File: src/rtl/ex_muldiv.sv
// Multi-cycle MULT/MULTU/DIV/DIVU unit that owns the architectural HI/LO registers.
// Define MULDIV_FAST_MUL_EN to replace the shift-add multiplier with a single-cycle multiplier.
module ex_muldiv #(
    parameter int unsigned WIDTH = 32
) (
    input  logic             clk,
    input  logic             rst,
    input  logic             start,
    input  logic [1:0]       op,
    input  logic [WIDTH-1:0] regaData,
    input  logic [WIDTH-1:0] regbData,
    input  logic             flush,
    input  logic             whi,
    input  logic             wlo,
    input  logic [WIDTH-1:0] wHiData,
    input  logic [WIDTH-1:0] wLoData,
    output logic             busy,
    output logic             done,
    output logic             divZero,
    output logic [WIDTH-1:0] hiData,
    output logic [WIDTH-1:0] loData
);

    localparam int unsigned W     = WIDTH;
    localparam int unsigned DW    = 2 * WIDTH;
    localparam int unsigned CNT_W = $clog2(WIDTH + 1);

    typedef enum logic [2:0] {S_IDLE, S_MUL, S_DIV, S_FIX, S_DONE} state_t;

    state_t           state_q, state_d;
    logic [CNT_W-1:0] cnt_q, cnt_d;
    logic [DW-1:0]    acc_q, acc_d;
    logic [W-1:0]     m_q, m_d;
    logic [W-1:0]     a_q, a_d;
    logic             div_q, div_d;
    logic             neg_res_q, neg_res_d;
    logic             neg_rem_q, neg_rem_d;
    logic             dz_q, dz_d;
    logic [W-1:0]     hi_q, hi_d;
    logic [W-1:0]     lo_q, lo_d;
    logic             busy_q, busy_d;
    logic             done_q, done_d;
    logic             divz_q, divz_d;

    logic             op_sgn;
    logic             accept;
    logic [W-1:0]     abs_a, abs_b;
    logic [W:0]       mul_sum, div_sh, div_trial;
    logic [W-1:0]     rem_raw, quo_raw, rem_fix, quo_fix;

    // Next-state, datapath and output computation.
    always_comb begin
        state_d   = state_q;
        cnt_d     = cnt_q;
        acc_d     = acc_q;
        m_d       = m_q;
        a_d       = a_q;
        div_d     = div_q;
        neg_res_d = neg_res_q;
        neg_rem_d = neg_rem_q;
        dz_d      = dz_q;
        hi_d      = whi ? wHiData : hi_q;
        lo_d      = wlo ? wLoData : lo_q;

        op_sgn    = ~op[0];
        abs_a     = (op_sgn && regaData[W-1]) ? -regaData : regaData;
        abs_b     = (op_sgn && regbData[W-1]) ? -regbData : regbData;
        accept    = start && !flush && (state_q == S_IDLE || state_q == S_DONE);

        mul_sum   = {1'b0, acc_q[DW-1:W]} + (acc_q[0] ? {1'b0, m_q} : '0);
        div_sh    = {acc_q[DW-1:W], acc_q[W-1]};
        div_trial = div_sh - {1'b0, m_q};
        rem_raw   = acc_q[DW-1:W];
        quo_raw   = acc_q[W-1:0];
        rem_fix   = neg_rem_q ? -rem_raw : rem_raw;
        quo_fix   = neg_res_q ? -quo_raw : quo_raw;

        case (state_q)
            S_MUL: begin
                acc_d = {mul_sum, acc_q[W-1:1]};
                cnt_d = cnt_q - CNT_W'(1);
                if (cnt_q == CNT_W'(1)) state_d = S_FIX;
            end
            S_DIV: begin
                // Restoring step: a clear borrow bit means the divisor fits.
                if (!div_trial[W]) acc_d = {div_trial[W-1:0], acc_q[W-2:0], 1'b1};
                else               acc_d = {div_sh[W-1:0], acc_q[W-2:0], 1'b0};
                cnt_d = cnt_q - CNT_W'(1);
                if (cnt_q == CNT_W'(1)) state_d = S_DIV == S_DIV ? S_FIX : S_FIX;
            end
            S_FIX: begin
                if (!div_q)    acc_d = neg_res_q ? -acc_q : acc_q;
                else if (dz_q) acc_d = {a_q, {W{1'b1}}};
                else           acc_d = {rem_fix, quo_fix};
                state_d = S_DONE;
            end
            S_DONE: begin
                if (!flush) begin
                    hi_d = acc_q[DW-1:W];
                    lo_d = acc_q[W-1:0];
                end
                state_d = S_IDLE;
            end
            default: ;
        endcase

        if (accept) begin
            a_d       = regaData;
            div_d     = op[1];
            neg_res_d = op_sgn && (regaData[W-1] ^ regbData[W-1]);
            neg_rem_d = op_sgn && regaData[W-1];
            dz_d      = (regbData == '0);
            cnt_d     = CNT_W'(W);
            if (op[1]) begin
                m_d     = abs_b;
                acc_d   = {W'(0), abs_a};
                state_d = S_DIV;
            end else begin
                m_d     = abs_a;
`ifdef MULDIV_FAST_MUL_EN
                acc_d   = DW'(abs_a) * DW'(abs_b);
                state_d = S_FIX;
`else
                acc_d   = {W'(0), abs_b};
                state_d = S_MUL;
`endif
            end
        end

        if (flush && state_q != S_IDLE) state_d = S_IDLE;

        busy_d = (state_d == S_MUL) || (state_d == S_DIV) || (state_d == S_FIX);
        done_d = (state_d == S_DONE);
        divz_d = (state_d == S_DONE) && div_q && dz_q;
    end

    // State and output registers with synchronous reset.
    always_ff @(posedge clk) begin
        if (rst) begin
            state_q   <= S_IDLE;
            cnt_q     <= '0;
            acc_q     <= '0;
            m_q       <= '0;
            a_q       <= '0;
            div_q     <= 1'b0;
            neg_res_q <= 1'b0;
            neg_rem_q <= 1'b0;
            dz_q      <= 1'b0;
            hi_q      <= '0;
            lo_q      <= '0;
            busy_q    <= 1'b0;
            done_q    <= 1'b0;
            divz_q    <= 1'b0;
        end else begin
            state_q   <= state_d;
            cnt_q     <= cnt_d;
            acc_q     <= acc_d;
            m_q       <= m_d;
            a_q       <= a_d;
            div_q     <= div_d;
            neg_res_q <= neg_res_d;
            neg_rem_q <= neg_rem_d;
            dz_q      <= dz_d;
            hi_q      <= hi_d;
            lo_q      <= lo_d;
            busy_q    <= busy_d;
            done_q    <= done_d;
            divz_q    <= divz_d;
        end
    end

    assign busy    = busy_q;
    assign done    = done_q;
    assign divZero = divz_q;
    assign hiData  = hi_q;
    assign loData  = lo_q;

endmodule
File: config.mk
export PLATFORM = asap7
export DESIGN_NAME = ex_muldiv
export DESIGN_NICKNAME = d
export VERILOG_FILES = /design/src/rtl/ex_muldiv.sv
export SDC_FILE = /design/constraint.sdc
export NUM_CORES = 1
export LEC_CHECK = 0
export ABC_CLOCK_PERIOD_IN_PS = 399
export BUFFER_PORTS_ARGS = -buffer_cell BUFx2_ASAP7_75t_R
export CAP_MARGIN = 20
export CORE_MARGIN = 1
export CORE_UTILIZATION = 56
export CORNER = BC
export DETAILED_ROUTE_END_ITERATION = 16
export GPL_TIMING_DRIVEN = 0
export HOLD_SLACK_MARGIN = 15.0
export PLACE_DENSITY_LB_ADDON = 0.08
export SYNTH_ARGS = -nofsm -noshare
export SYNTH_HDL_FRONTEND = slang
export SYNTH_SLANG_ARGS = --single-unit
export TNS_END_PERCENT = 5
File: constraint.sdc
# times in ps, capacitances in fF
create_clock -name clk -period 399 [get_ports clk]
set_input_delay 19.95 -clock clk [delete_from_list [all_inputs] [get_ports clk]]
set_output_delay 19.95 -clock clk [all_outputs]
set_load 1 [all_outputs]
File: asap7_excerpts/config.mk
# Some lines of asap7/config.mk
# A value set with ?= is a default, which the design's own settings replace.
export DONT_USE_CELLS          = *x1p*_ASAP7* *xp*_ASAP7*
export DONT_USE_CELLS          += SDF* ICG*
export MIN_ROUTING_LAYER       ?= M2
export MIN_CLK_ROUTING_LAYER   ?= M4
export MAX_ROUTING_LAYER       ?= M7
File: asap7_excerpts/tech.lef
# Some lines of asap7/lef/asap7_tech_1x_201209.lef
LAYER M2
  TYPE ROUTING ;
  DIRECTION HORIZONTAL ;
  WIDTH 0.018 ;
  PITCH 0.045 0.036 ;
END M2
LAYER M3
  TYPE ROUTING ;
  DIRECTION VERTICAL ;
  PITCH 0.036 ;
  WIDTH 0.018 ;
END M3
LAYER M4
  TYPE ROUTING ;
  DIRECTION HORIZONTAL ;
  PITCH 0.048 ;
  WIDTH 0.024 ;
END M4
LAYER M5
  TYPE ROUTING ;
  DIRECTION VERTICAL ;
  PITCH 0.048 ;
  WIDTH 0.024 ;
END M5
LAYER M6
  TYPE ROUTING ;
  DIRECTION HORIZONTAL ;
  PITCH 0.064 ;
  WIDTH 0.032 ;
END M6
LAYER M7
  TYPE ROUTING ;
  DIRECTION VERTICAL ;
  PITCH 0.064 ;
  WIDTH 0.032 ;
  TYPE ROUTING ;
  DIRECTION VERTICAL ;
END M7
# Some lines of asap7/lef/asap7sc7p5t_28_R_1x_220121a.lef
SITE asap7sc7p5t
  CLASS CORE ;
  SIZE 0.054 BY 0.270 ;
END asap7sc7p5t
File: asap7_excerpts/setRC.tcl
# Some lines of asap7/setRC.tcl
# Resistance in kohm and capacitance in fF, per um of wire. Final timing uses extracted values instead.
set_layer_rc -layer M2 -resistance 4.62311E-02 -capacitance 1.84542E-01
set_layer_rc -layer M3 -resistance 3.63251E-02 -capacitance 1.53955E-01
set_layer_rc -layer M4 -resistance 2.03083E-02 -capacitance 1.89434E-01
set_layer_rc -layer M5 -resistance 1.93005E-02 -capacitance 1.71593E-01
set_layer_rc -layer M6 -resistance 1.18619E-02 -capacitance 1.76146E-01
set_layer_rc -layer M7 -resistance 1.25311E-02 -capacitance 1.47030E-01
set_wire_rc -signal -resistance 3.23151E-02 -capacitance 1.73323E-01
set_wire_rc -clock -resistance 5.13971E-02 -capacitance 1.44549E-01
File: asap7_excerpts/cells.lib
/* An excerpt, not the whole library; the values are those that the flow read. It holds, for a
   selection of cell families, the type with the most total area after synthesis of the first run.
   Some cells of the worst setup path after synthesis of the first run are included. Some of that
   path's arcs have their delay table, with only the index points near the path's slews and loads.
   Of an arc's conditions, only those that set its delay on the path are kept. Units and nominal
   conditions, the same in each file, are given once. Everything else is left out. */
/* asap7/lib/NLDM/asap7sc7p5t_AO_RVT_FF_nldm_211120.lib.gz */
library (asap7sc7p5t_AO_RVT_FF_nldm_211120) {
  delay_model : table_lookup;
  capacitive_load_unit (1,ff);
  leakage_power_unit : "1pW";
  time_unit : "1ps";
  voltage_unit : "1V";
  nom_temperature : 0;
  nom_voltage : 0.77;
  operating_conditions (PVT_0P77V_0C) {
    process : 1;
    temperature : 0;
    voltage : 0.77;
  }
  lu_table_template (delay_template_7x7_x1) {
    variable_1 : input_net_transition;
    variable_2 : total_output_net_capacitance;
  }
  cell (AO221x1_ASAP7_75t_R) {
    area : 0.1458;
    pin (Y) {
      direction : output;
      function : "(A1 * A2) + (B1 * B2) + (C)";
      max_capacitance : 46.08;
      timing () {
        related_pin : "A2";
        timing_sense : positive_unate;
        timing_type : combinational;
        when : "(A1 * B1 * !B2 * !C)";
        cell_fall (delay_template_7x7_x1) {
          index_1 ("5, 10");
          index_2 ("0.72, 1.44");
          values ( \
            "21.0933, 23.6517", \
            "22.137, 24.7101" \
          );
        }
      }
    }
    pin (A1) {
      direction : input;
      capacitance : 0.524398;
    }
    pin (A2) {
      direction : input;
      capacitance : 0.490212;
    }
    pin (B1) {
      direction : input;
      capacitance : 0.570435;
    }
    pin (B2) {
      direction : input;
      capacitance : 0.537586;
    }
    pin (C) {
      direction : input;
      capacitance : 0.534412;
    }
  }
}
/* asap7/lib/NLDM/asap7sc7p5t_INVBUF_RVT_FF_nldm_220122.lib.gz */
library (asap7sc7p5t_INVBUF_RVT_FF_nldm_211120) {
  lu_table_template (delay_template_7x7_x1) {
    variable_1 : input_net_transition;
    variable_2 : total_output_net_capacitance;
  }
  cell (BUFx2_ASAP7_75t_R) {
    area : 0.0729;
    pin (Y) {
      direction : output;
      function : "A";
      max_capacitance : 92.16;
      timing () {
        related_pin : "A";
        timing_sense : positive_unate;
        timing_type : combinational;
        cell_rise (delay_template_7x7_x1) {
          index_1 ("10, 20");
          index_2 ("5.76, 11.52");
          values ( \
            "20.7855, 28.5441", \
            "23.4934, 31.2509" \
          );
        }
      }
    }
    pin (A) {
      direction : input;
      capacitance : 0.577042;
    }
  }
}
/* asap7/lib/NLDM/asap7sc7p5t_OA_RVT_FF_nldm_211120.lib.gz */
library (asap7sc7p5t_OA_RVT_FF_nldm_211120) {
  cell (OA211x2_ASAP7_75t_R) {
    area : 0.11664;
    leakage_power () {
      value : 109.87;
    }
    pin (Y) {
      direction : output;
      function : "(A1 * B * C) + (A2 * B * C)";
      max_capacitance : 92.16;
    }
    pin (A1) {
      direction : input;
      capacitance : 0.541166;
    }
    pin (A2) {
      direction : input;
      capacitance : 0.570419;
    }
    pin (B) {
      direction : input;
      capacitance : 0.437017;
    }
    pin (C) {
      direction : input;
      capacitance : 0.447261;
    }
  }
}
/* asap7/lib/NLDM/asap7sc7p5t_SIMPLE_RVT_FF_nldm_211120.lib.gz */
library (asap7sc7p5t_SIMPLE_RVT_FF_nldm_250407) {
  lu_table_template (delay_template_7x7) {
    variable_1 : input_net_transition;
    variable_2 : total_output_net_capacitance;
  }
  cell (AND3x1_ASAP7_75t_R) {
    area : 0.08748;
    pin (Y) {
      direction : output;
      function : "(A * B * C)";
      max_capacitance : 46.08;
      timing () {
        related_pin : "A";
        timing_sense : positive_unate;
        timing_type : combinational;
        cell_rise (delay_template_7x7) {
          index_1 ("20, 40");
          index_2 ("0.72, 1.44");
          values ( \
            "19.8466, 22.4517", \
            "23.2598, 25.891" \
          );
        }
      }
    }
    pin (A) {
      direction : input;
      capacitance : 0.653322;
    }
    pin (B) {
      direction : input;
      capacitance : 0.612447;
    }
    pin (C) {
      direction : input;
      capacitance : 0.645417;
    }
  }
  cell (MAJx2_ASAP7_75t_R) {
    area : 0.13122;
    pin (Y) {
      direction : output;
      function : "(A * B) + (A * C) + (B * C)";
      max_capacitance : 92.16;
      timing () {
        related_pin : "C";
        timing_sense : positive_unate;
        timing_type : combinational;
        when : "(!A * B)";
        cell_fall (delay_template_7x7) {
          index_1 ("5, 10, 20");
          index_2 ("1.44, 2.88, 5.76");
          values ( \
            "19.4787, 22.0238, 26.22", \
            "20.8327, 23.3755, 27.5774", \
            "23.2751, 25.8125, 30.0167" \
          );
        }
      }
    }
    pin (A) {
      direction : input;
      capacitance : 0.660089;
    }
    pin (B) {
      direction : input;
      capacitance : 1.2507;
    }
    pin (C) {
      direction : input;
      capacitance : 1.07706;
    }
  }
  cell (NAND2x1_ASAP7_75t_R) {
    area : 0.08748;
    cell_leakage_power : 73.0228;
    leakage_power () {
      value : 73.0228;
    }
    pin (Y) {
      direction : output;
      function : "(!A) + (!B)";
      max_capacitance : 46.08;
    }
    pin (A) {
      direction : input;
      capacitance : 1.07898;
    }
    pin (B) {
      direction : input;
      capacitance : 1.08055;
    }
  }
  cell (NOR2x1_ASAP7_75t_R) {
    area : 0.08748;
    pin (Y) {
      direction : output;
      function : "(!A * !B)";
      max_capacitance : 46.08;
      timing () {
        related_pin : "B";
        timing_sense : negative_unate;
        timing_type : combinational;
        cell_fall (delay_template_7x7) {
          index_1 ("40, 80, 160");
          index_2 ("0.72, 1.44");
          values ( \
            "11.1162, 14.5169", \
            "14.1667, 18.6409", \
            "18.2503, 24.149" \
          );
        }
      }
    }
    pin (A) {
      direction : input;
      capacitance : 1.08944;
    }
    pin (B) {
      direction : input;
      capacitance : 1.10419;
    }
  }
  cell (XNOR2x2_ASAP7_75t_R) {
    area : 0.16038;
    cell_leakage_power : 154.365;
    leakage_power () {
      value : 154.365;
    }
    pin (Y) {
      direction : output;
      function : "(A * B) + (!A * !B)";
      max_capacitance : 92.16;
      timing () {
        related_pin : "B";
        timing_sense : negative_unate;
        timing_type : combinational;
        when : "!A";
        cell_fall (delay_template_7x7) {
          index_1 ("5, 10, 20");
          index_2 ("1.44, 2.88");
          values ( \
            "24.56, 27.1547", \
            "25.7601, 28.3497", \
            "27.6704, 30.2613" \
          );
        }
      }
    }
    pin (A) {
      direction : input;
      capacitance : 1.08224;
    }
    pin (B) {
      direction : input;
      capacitance : 1.01434;
    }
  }
}
/* asap7/lib/NLDM/asap7sc7p5t_SEQ_RVT_FF_nldm_220123.lib */
library (asap7sc7p5t_SEQ_RVT_FF_nldm_220123) {
  lu_table_template (delay_template_7x7) {
    variable_1 : input_net_transition;
    variable_2 : total_output_net_capacitance;
  }
  cell (DFFHQNx1_ASAP7_75t_R) {
    area : 0.2916;
    leakage_power () {
      value : 150.698;
    }
    pin (QN) {
      direction : output;
      function : "IQN";
      max_capacitance : 46.08;
      timing () {
        related_pin : "CLK";
        timing_sense : non_unate;
        timing_type : rising_edge;
        cell_rise (delay_template_7x7) {
          index_1 ("5, 10");
          index_2 ("0.72, 1.44, 2.88");
          values ( \
            "33.7549, 37.0862, 42.5329", \
            "35.3278, 38.6193, 44.0722" \
          );
        }
      }
    }
    pin (CLK) {
      direction : input;
      capacitance : 0.52201;
    }
    pin (D) {
      direction : input;
      capacitance : 0.62135;
    }
    ff (IQN,IQNN) {
      clocked_on : "CLK";
      next_state : "!D";
    }
  }
}
Cells and area after synthesis of the first run, for the excerpt's cell types

Cells by type:

| cell             | number | total area (um^2) |
|---|---|---|
| DFFHQNx1         | 208    | 60.653 |
| XNOR2x2          | 216    | 34.642 |
| OA211x2          | 222    | 25.894 |
| NAND2x1          | 213    | 18.633 |
| BUFx2            | 238    | 17.350 |
| NOR2x1           | 98     | 8.573 |
| AND3x1           | 95     | 8.311 |
| AO221x1          | 39     | 5.686 |
| MAJx2            | 34     | 4.461 |
| other types (34) | 1197   | 123.420 |
| total            | 2560   | 307.623 |

Slew, load and delay along the worst setup path after synthesis of the first run

Ideal clock, no wire load.

Kind: reg-to-reg
Clock arrival at the launching flip-flop: 0.0 ps

Arc by arc:

| cell     | pins      | edges        | input slew (ps) | fanout | load (fF) | arc delay (ps) | arrival at the output (ps) |
|---|---|---|---|---|---|---|---|
| DFFHQNx1 | CLK -> QN | rise -> rise | 0.0             | 2      | 1.23      | 34.6           | 34.6 |
| BUFx2    | A -> Y    | rise -> rise | 16.0            | 10     | 7.49      | 24.7           | 59.3 |
| INVx1    | A -> Y    | rise -> fall | 25.1            | 7      | 6.22      | 23.9           | 83.2 |
| FAx1     | A -> CON  | fall -> rise | 34.3            | 3      | 3.20      | 34.3           | 117.4 |
| NOR2x1   | B -> Y    | rise -> fall | 56.2            | 1      | 1.08      | 14.3           | 131.7 |
| MAJx2    | C -> Y    | fall -> fall | 16.9            | 4      | 2.94      | 25.2           | 156.8 |
| OA211x2  | A2 -> Y   | fall -> fall | 12.7            | 2      | 1.19      | 23.9           | 180.7 |
| OA21x2   | A1 -> Y   | fall -> fall | 10.6            | 1      | 0.65      | 16.8           | 197.5 |
| OR3x1    | C -> Y    | fall -> fall | 6.2             | 4      | 3.33      | 27.9           | 225.5 |
| AO211x2  | A1 -> Y   | fall -> fall | 21.0            | 1      | 0.92      | 18.7           | 244.2 |
| XNOR2x2  | B -> Y    | fall -> rise | 6.5             | 3      | 1.85      | 21.4           | 265.5 |
| BUFx2    | A -> Y    | rise -> rise | 10.3            | 10     | 5.96      | 21.1           | 286.7 |
| AND3x1   | A -> Y    | rise -> rise | 20.6            | 1      | 1.01      | 21.0           | 307.7 |
| XNOR2x2  | B -> Y    | rise -> fall | 11.1            | 1      | 0.49      | 24.3           | 331.9 |
| AO221x1  | A2 -> Y   | fall -> fall | 6.6             | 1      | 0.44      | 20.4           | 352.3 |
| OA211x2  | C -> Y    | fall -> fall | 7.5             | 1      | 0.62      | 26.2           | 378.6 |

Data arrival time: 378.6 ps
Data required time: 388.9 ps
Setup slack: 10.3 ps

==> reports/metrics.cfg, run 1 <==
[setup_path]
crit_fanout=10
cp.arrival_ps=456
start_kind=flop
cp.required_ps=461
end_kind=flop
critPathKind=reg -> reg
r2r_slack_ps=5

[detailed_routing]
wl_per_cell_um=3.23
m4_length_um=1670
top_layer=M7
dr_wl_m3_um=5050
vias=29600
wl_um=10800
ant_nets=0
drt-initial-drc-count=679
firstDrtPassIters=5
viasPerCell=8.87
drc=0
wl_m2_um=3630

[clock_tree]
cts_buffer_depth=3
cts_buffers=14
cts_tree=done
clk_pin_slew_worst_paths_ps=15
clock-sinks=208
root_buffer=BUFx8
cts-htree-levels=1
clk_latency_ps=67

[placed_design]
place_ws_ps=-62.3
port_buffers=196
hpwl_um=7960
dp_cells=2928
gp_congestion=0.661

[floorplanning]
coreArea_um2=543
row_count=86
floorplan.initialDensity_pct=56.7
die_w_um=25.4
die_area_um2=647
pin_count=203
die_y_um=25.4

[sta]
slew_headroom_pct=70.3
period_share_pct=98.7
hold_viol=0
fin_crit_ps=394
setup_viol=0
worst_slew_pin_slew_ps=95.0
setup_tns_ps=0
worst_clock_skew_ps=6.55
maxClockFrequency_mhz=2540
whs_ps=17.5
drv_slew=0
fin_ws_ps=5.33

[global_routing]
grt_pass1_vias=25700
overflow=0
grt_pass1_wl_um=15200
grt_max_degree=26
grt.total_usage_pct=19.3

[pwr]
p_leak_uw=0.256
switchingPower_uw=1090
ir_drop_uv=4080
p_comb_share_pct=47.6
power_density_nw_per_um2=8530
swShare_pct=35.3
power.internal_uw=1990
pwr-share-seq_pct=29.5
clkPwrFrac_pct=22.9

[logic_synthesis]
synth.net_count=2697
ys_types=43
avgSynthCellArea_um2=0.120
synth_ff_type=DFFHQNx1
ys_ff_latch=208
async_flop_share_pct=0
syn_inst=2560
synth.cell_area_um2=308
yosysSeqAreaShare_pct=19.7
yosys_warnings=1

[final_layout]
antenna_cells=0
area.growth.synth_to_final_pct=17.4
drive_gt1_share_pct=55.4
finalNetCount=3292
instances_no_fill=3335

[flow_run]
max_cap_violations=0

[status]
status=finished clean

[hold_path]
min_path_type=in -> reg

Yosys cell counts (8+ instances only):
cell / count / area share, %
DFFHQNx1: 208 / 20
AND2x2: 156 / 4.4
AO32x1: 45 / 1.7
OR3x1: 79 / 2.2
BUFx2: 238 / 5.6
OA211x2: 222 / 8.4
AO21x1: 187 / 5.3
OAI21x1: 27 / 1.0
AOI21x1: 32 / 1.2
INVx1: 162 / 2.3
NOR2x1: 98 / 2.8
AO22x1: 24 / 1.0
OA22x2: 11 / 0.52
OA21x2: 113 / 3.7
BUFx3: 8 / 0.23
AND3x1: 95 / 2.7
XNOR2x2: 216 / 11
XOR2x2: 49 / 2.6
OR2x2: 69 / 2.0
AO221x1: 39 / 1.8
OR4x1: 20 / 0.66
AND5x1: 10 / 0.38
OAI22x1: 14 / 0.66
MAJx2: 34 / 1.5
AOI211x1: 104 / 5.9
AND4x1: 35 / 1.2
NAND2x1: 213 / 6.1
repair_timing:
item,CTS,global route
gates resized for setup,16,6
hold buffers,369,2
endpoints found under the setup margin,33,29
hold endpoints to repair,164,2
setup buffers,2,10
pin swaps,1,2
final cells by class:
type | count | area [um2]
Sequential cell | 208 | 60.7
Timing Repair Buffer | 579 | 42.4
Tap cell | 172 | 5.02
Buffer | 246 | 18.5
Inverter | 163 | 7.20
Clock inverter | 5 | 0.525
Fill cell | 3046 | 182
Multi-Input combinational cell | 1943 | 222
Clock buffer | 19 | 5.19
path summary, 6_finish.rpt:
| check | start | end | depth (start not counted) |
|---|---|---|---|
| worst max-delay path | acc_q[32]$_SDFFE_PP0P_ | acc_q[36]$_SDFFE_PP0P_ | 16 |
| worst min register to register | cnt_q[4]$_SDFFE_PP0P_ | cnt_q[4]$_SDFFE_PP0P_ | 2 |
| worst min-delay path | wLoData[5] | loData[5]$_SDFF_PP0_ | 7 |
| worst max register to register | acc_q[32]$_SDFFE_PP0P_ | acc_q[36]$_SDFFE_PP0P_ | 16 |
logic make-up (layout without fill, tap and decap cells):
kind of cell / Yosys count / after routing / synth area share, %
AOI/OAI and AO/OA: 847 / 847 / 33.2
and+or+nand+nor: 795 / 795 / 23.5
buffers and inverters: 409 / 1012 / 8.19
xor gates and xnor gates: 266 / 266 / 13.9
DFF: 208 / 208 / 19.7
adders and majority gates: 35 / 35 / 1.52
registers in the layout (all words and copies together), names as in the netlist:
name / cells
hiData: 32
busy: 1
neg_rem_q: 1
neg_res_q: 1
state_q: 3
dz_q: 1
div_q: 1
cnt_q: 6
a_q: 32
m_q: 32
done: 1
divZero: 1
acc_q: 64
loData: 32
routing by layer:
layer	global-route usage, %	vias up
M1	-	10300
M2	44.0	16000
M3	38.7	2945
M4	6.15	370
M5	4.62	10
M6	0.0194	4
M7	0.0694	-
worst max-delay path: stages, from the launching register on:
cell and delay [ps]:
DFFHQNx1 42, BUFx6f 20, INVx3 13, FAx1 17, BUFx3 21, NAND2x1 6
OA211x2 31, OA211x2 27, OA21x2 18, OR3x2 30, AO211x2 20, XNOR2x2 25
BUFx4f 21, AND3x1 24, XNOR2x2 25, AO21x1 14, AO32x1 22
power groups by stage:
stage / Combinational [uW] / Clock [uW] / Sequential [uW]
after floorplan: 1110 / 0 / 927
after global placement: 1320 / 0 / 934
after detailed placement: 1330 / 0 / 934
after CTS: 1430 / 698 / 910
after global routing: 1500 / 722 / 911
final: 1470 / 705 / 910
metrics by stage:
| stage | power [uW] | util [%] | cell area (um2) |
|---|---|---|---|
| 2_1_floorplan | 2040 | - | 308 |
| 3_3_place_gp | 2260 | 60.2 | 327 |
| 3_5_place_dp | 2270 | 60.2 | 327 |
| 4_1_cts | 3030 | 66.3 | 360 |
| 5_1_grt | 3130 | 66.5 | 361 |
| 6_report | 3080 | 66.5 | 361 |
placed cells by master, fill, tap and decap left out, types with 14 or more instances in the layout:
| master | count |
|---|---|
| OA21x2 | 113 |
| AND3x1 | 95 |
| XOR2x2 | 49 |
| AO22x1 | 24 |
| AO221x1 | 39 |
| AOI211x1 | 104 |
| BUFx3 | 21 |
| AND4x1 | 35 |
| DFFHQNx1 | 207 |
| AOI21x1 | 32 |
| OR2x2 | 69 |
| AND2x2 | 156 |
| AO32x1 | 45 |
| MAJx2 | 34 |
| XNOR2x2 | 216 |
| INVx1 | 160 |
| OA211x2 | 222 |
| NOR2x1 | 98 |
| OAI22x1 | 14 |
| OR3x1 | 78 |
| OAI21x1 | 27 |
| OR4x1 | 20 |
| BUFx2 | 799 |
| AO21x1 | 187 |
| NAND2x1 | 213 |
Note: power is estimated with default switching activity, not from simulation.
==> run 2, diff against run 1 <==
--- a/config.mk
+++ b/config.mk
@@ -15,6 +15,7 @@
 export GPL_TIMING_DRIVEN = 0
 export HOLD_SLACK_MARGIN = 15.0
 export PLACE_DENSITY_LB_ADDON = 0.08
+export RECOVER_POWER = 100
 export SYNTH_ARGS = -nofsm -noshare
 export SYNTH_HDL_FRONTEND = slang
 export SYNTH_SLANG_ARGS = --single-unit
==> reports/metrics.cfg, run 2 (synthesis gave the netlist of run 1 again) <==
[floorplanning]
row_count=86  ; unchanged
die_y_um=25.4  ; unchanged
die_area_um2=647  ; unchanged
floorplan.initialDensity_pct=56.7  ; unchanged
coreArea_um2=543  ; unchanged
die_w_um=25.4  ; unchanged
pin_count=203  ; unchanged

[setup_path]
slowest_delay_ps=42  ; about the same
crit_chain=BUFx6f -> INVx3 -> FAx1 -> BUFx3 -> NAND2x1 -> OA211x2 -> OA211x2 -> OA21x2 -> OR3x2 -> AO211x2 -> XNOR2x2 -> BUFx4f -> AND3x1 -> XNOR2x2 -> AO21x1 -> AO32x1
r2r_slack_ps=5  ; about the same
cp.required_ps=462  ; about the same
r2r-start=acc_q[32]$_SDFFE_PP0P_
end_kind=flop
critPathKind=reg -> reg
crit_fanout=10  ; unchanged
cp_slowest_cell=DFFHQNx1
ff2ff_path_depth=16  ; unchanged
start_kind=flop
crit_family=compound AO/OA/AOI/OAI gates
reg2reg_to=acc_q[36]$_SDFFE_PP0P_
cp.arrival_ps=457  ; about the same
cp.buffers_inverters=4  ; unchanged

[global_routing]
grt.total_usage_pct=19.3  ; unchanged
grt_max_degree=26  ; unchanged
grt_pass1_vias=25700  ; unchanged
overflow=0  ; unchanged
grt_pass1_wl_um=15200  ; unchanged

[hold_path]
min_path_cells=6  ; -1
hold_end=m_q[22]$_SDFFE_PP0P_
min_path_type=in -> reg
hold_start=regbData[22]

[detailed_routing]
m4_length_um=1720  ; +2.6%
drt-initial-drc-count=646  ; -4.9%
vias=29600  ; +0.11%
drc=0  ; unchanged
wl_um=10800  ; about the same
ant_nets=0  ; unchanged
viasPerCell=8.88  ; +0.11%
dr_wl_m3_um=5060  ; +0.24%
wl_m2_um=3580  ; -1.3%
firstDrtPassIters=5  ; unchanged
wl_per_cell_um=3.23  ; about the same

[final_layout]
antenna_cells=0  ; unchanged
final_cell_area_um2=361  ; about the same
final_common_cell=BUFx2
seqCellArea_um2=60.7  ; unchanged
drive_gt1_share_pct=55.4  ; about the same
finalNetCount=3292  ; unchanged
fill_cells=3046  ; unchanged
final_cell_mix=BUFx2, OA211x2, XNOR2x2
regMostFlops=acc_q
area.growth.synth_to_final_pct=17.4  ; about the same
multi_input_area_um2=222  ; about the same
largest_reg_flops=64  ; unchanged

[clock_tree]
cts_buffers=14  ; unchanged
root_buffer=BUFx8
cts_tree=done
clock-sinks=208  ; unchanged
cts_buffer_depth=3  ; unchanged
clk_latency_ps=70  ; +3 ps
clk_pin_slew_worst_paths_ps=22  ; +7 ps
cts-htree-levels=1  ; unchanged

[pwr]
ir_drop_uv=4110  ; +0.71%
power_uw=3080  ; about the same
power_density_nw_per_um2=8540  ; about the same
p_leak_uw=0.256  ; about the same

[sta]
hold_viol=0  ; unchanged
worst_clock_skew_ps=9.32  ; +2.76 ps
fin_crit_ps=394  ; +0.824 ps
slew_headroom_pct=70.3  ; about the same
maxClockFrequency_mhz=2530  ; -0.21%
period_share_pct=98.9  ; +0.21 points
setup_viol=0  ; unchanged
drv_slew=0  ; unchanged
worst_slew_pin_slew_ps=95.0  ; +0.00539 ps

[status]
status=finished clean

[placed_design]
hpwl_um=7960  ; unchanged
post_dp_cell_area_um2=327  ; unchanged
gp_congestion=0.661  ; unchanged
port_buffers=196  ; unchanged

[flow_run]
max_cap_violations=0  ; unchanged

run 2: changes by cell type in the layout (fill, tap and decap cells not counted):
| cell | delta |
|---|---|
| AND5x1 | +1 |
| AND5x2 | -1 |
run 2: routing by layer:
layer	up-vias	part of all wire (%)	GRT usage, %
M6	2	0.093	0.0194
M5	14	3.8	4.62
M3	3018	47	38.7
M7	-	0.037	0.0694
M4	393	16	6.15
M1	10300	-	-
M2	15900	33	44.0
run 2: area by class of cell:
| type | instances | share of cell area, % |
|---|---|---|
| Multi-Input combinational cell | 1943 | 61.4 |
| Sequential cell | 208 | 16.8 |
| Timing Repair Buffer | 579 | 11.7 |
| Buffer | 246 | 5.13 |
| Inverter | 163 | 1.99 |
| Clock buffer | 19 | 1.44 |
| Tap cell | 172 | 1.39 |
| Clock inverter | 5 | 0.145 |
run 2: repair_timing:
| item | 4_1_cts | 5_1_grt |
|---|---|---|
| pin swaps | 1 | 2 |
| endpoints found under the setup margin | 33 | 29 |
| hold buffers | 369 | 2 |
| hold endpoints to repair | 164 | 2 |
| gates resized for setup | 16 | 6 |
| setup buffers | 2 | 10 |
run 2: tightest hold or removal path, cell delays in order:
cell      delay, ps
BUFx2            10
BUFx2            14
XOR2x2           21
NAND2x1           6
OA211x2          18
AOI211x1          8
run 2: how the worst max path moves through the flow:
stage | start | depth (start not counted) | end | slack [ps]
floorplan | acc_q[32]$_SDFFE_PP0P_ | 15 | acc_q[51]$_SDFFE_PP0P_ | 10
global placement | acc_q[32]$_SDFFE_PP0P_ | 15 | acc_q[56]$_SDFFE_PP0P_ | -61
detailed placement | acc_q[32]$_SDFFE_PP0P_ | 15 | acc_q[56]$_SDFFE_PP0P_ | -62
CTS | acc_q[32]$_SDFFE_PP0P_ | 16 | acc_q[51]$_SDFFE_PP0P_ | 0.3
global route | m_q[0]$_SDFFE_PP0P_ | 17 | acc_q[39]$_SDFFE_PP0P_ | -0.1
finish | acc_q[32]$_SDFFE_PP0P_ | 16 | acc_q[36]$_SDFFE_PP0P_ | 5
run 2: power by group:
| part | leakage (uW) | internal [uW] | switching (uW) |
|---|---|---|---|
| Sequential | 0.0339 | 868 | 41.1 |
| Clock | 0.00557 | 375 | 332 |
| Combinational | 0.216 | 751 | 716 |
| Total | 0.256 | 1990 | 1090 |
run 2: stage by stage:
stage	std cells	setup slack (ps)	util, %	setup TNS, ps	hold slack [ps]
floorplan	2560	10.3	-	0	27.6
global placement	2928	-60.9	60.2	-1235	46.1
detailed placement	2928	-62.3	60.2	-1256	46.1
CTS	3323	0.314	66.3	0	15.1
global route	3335	-0.136	66.5	-0.259	15.4
finish	3335	4.51	66.5	0	14.9
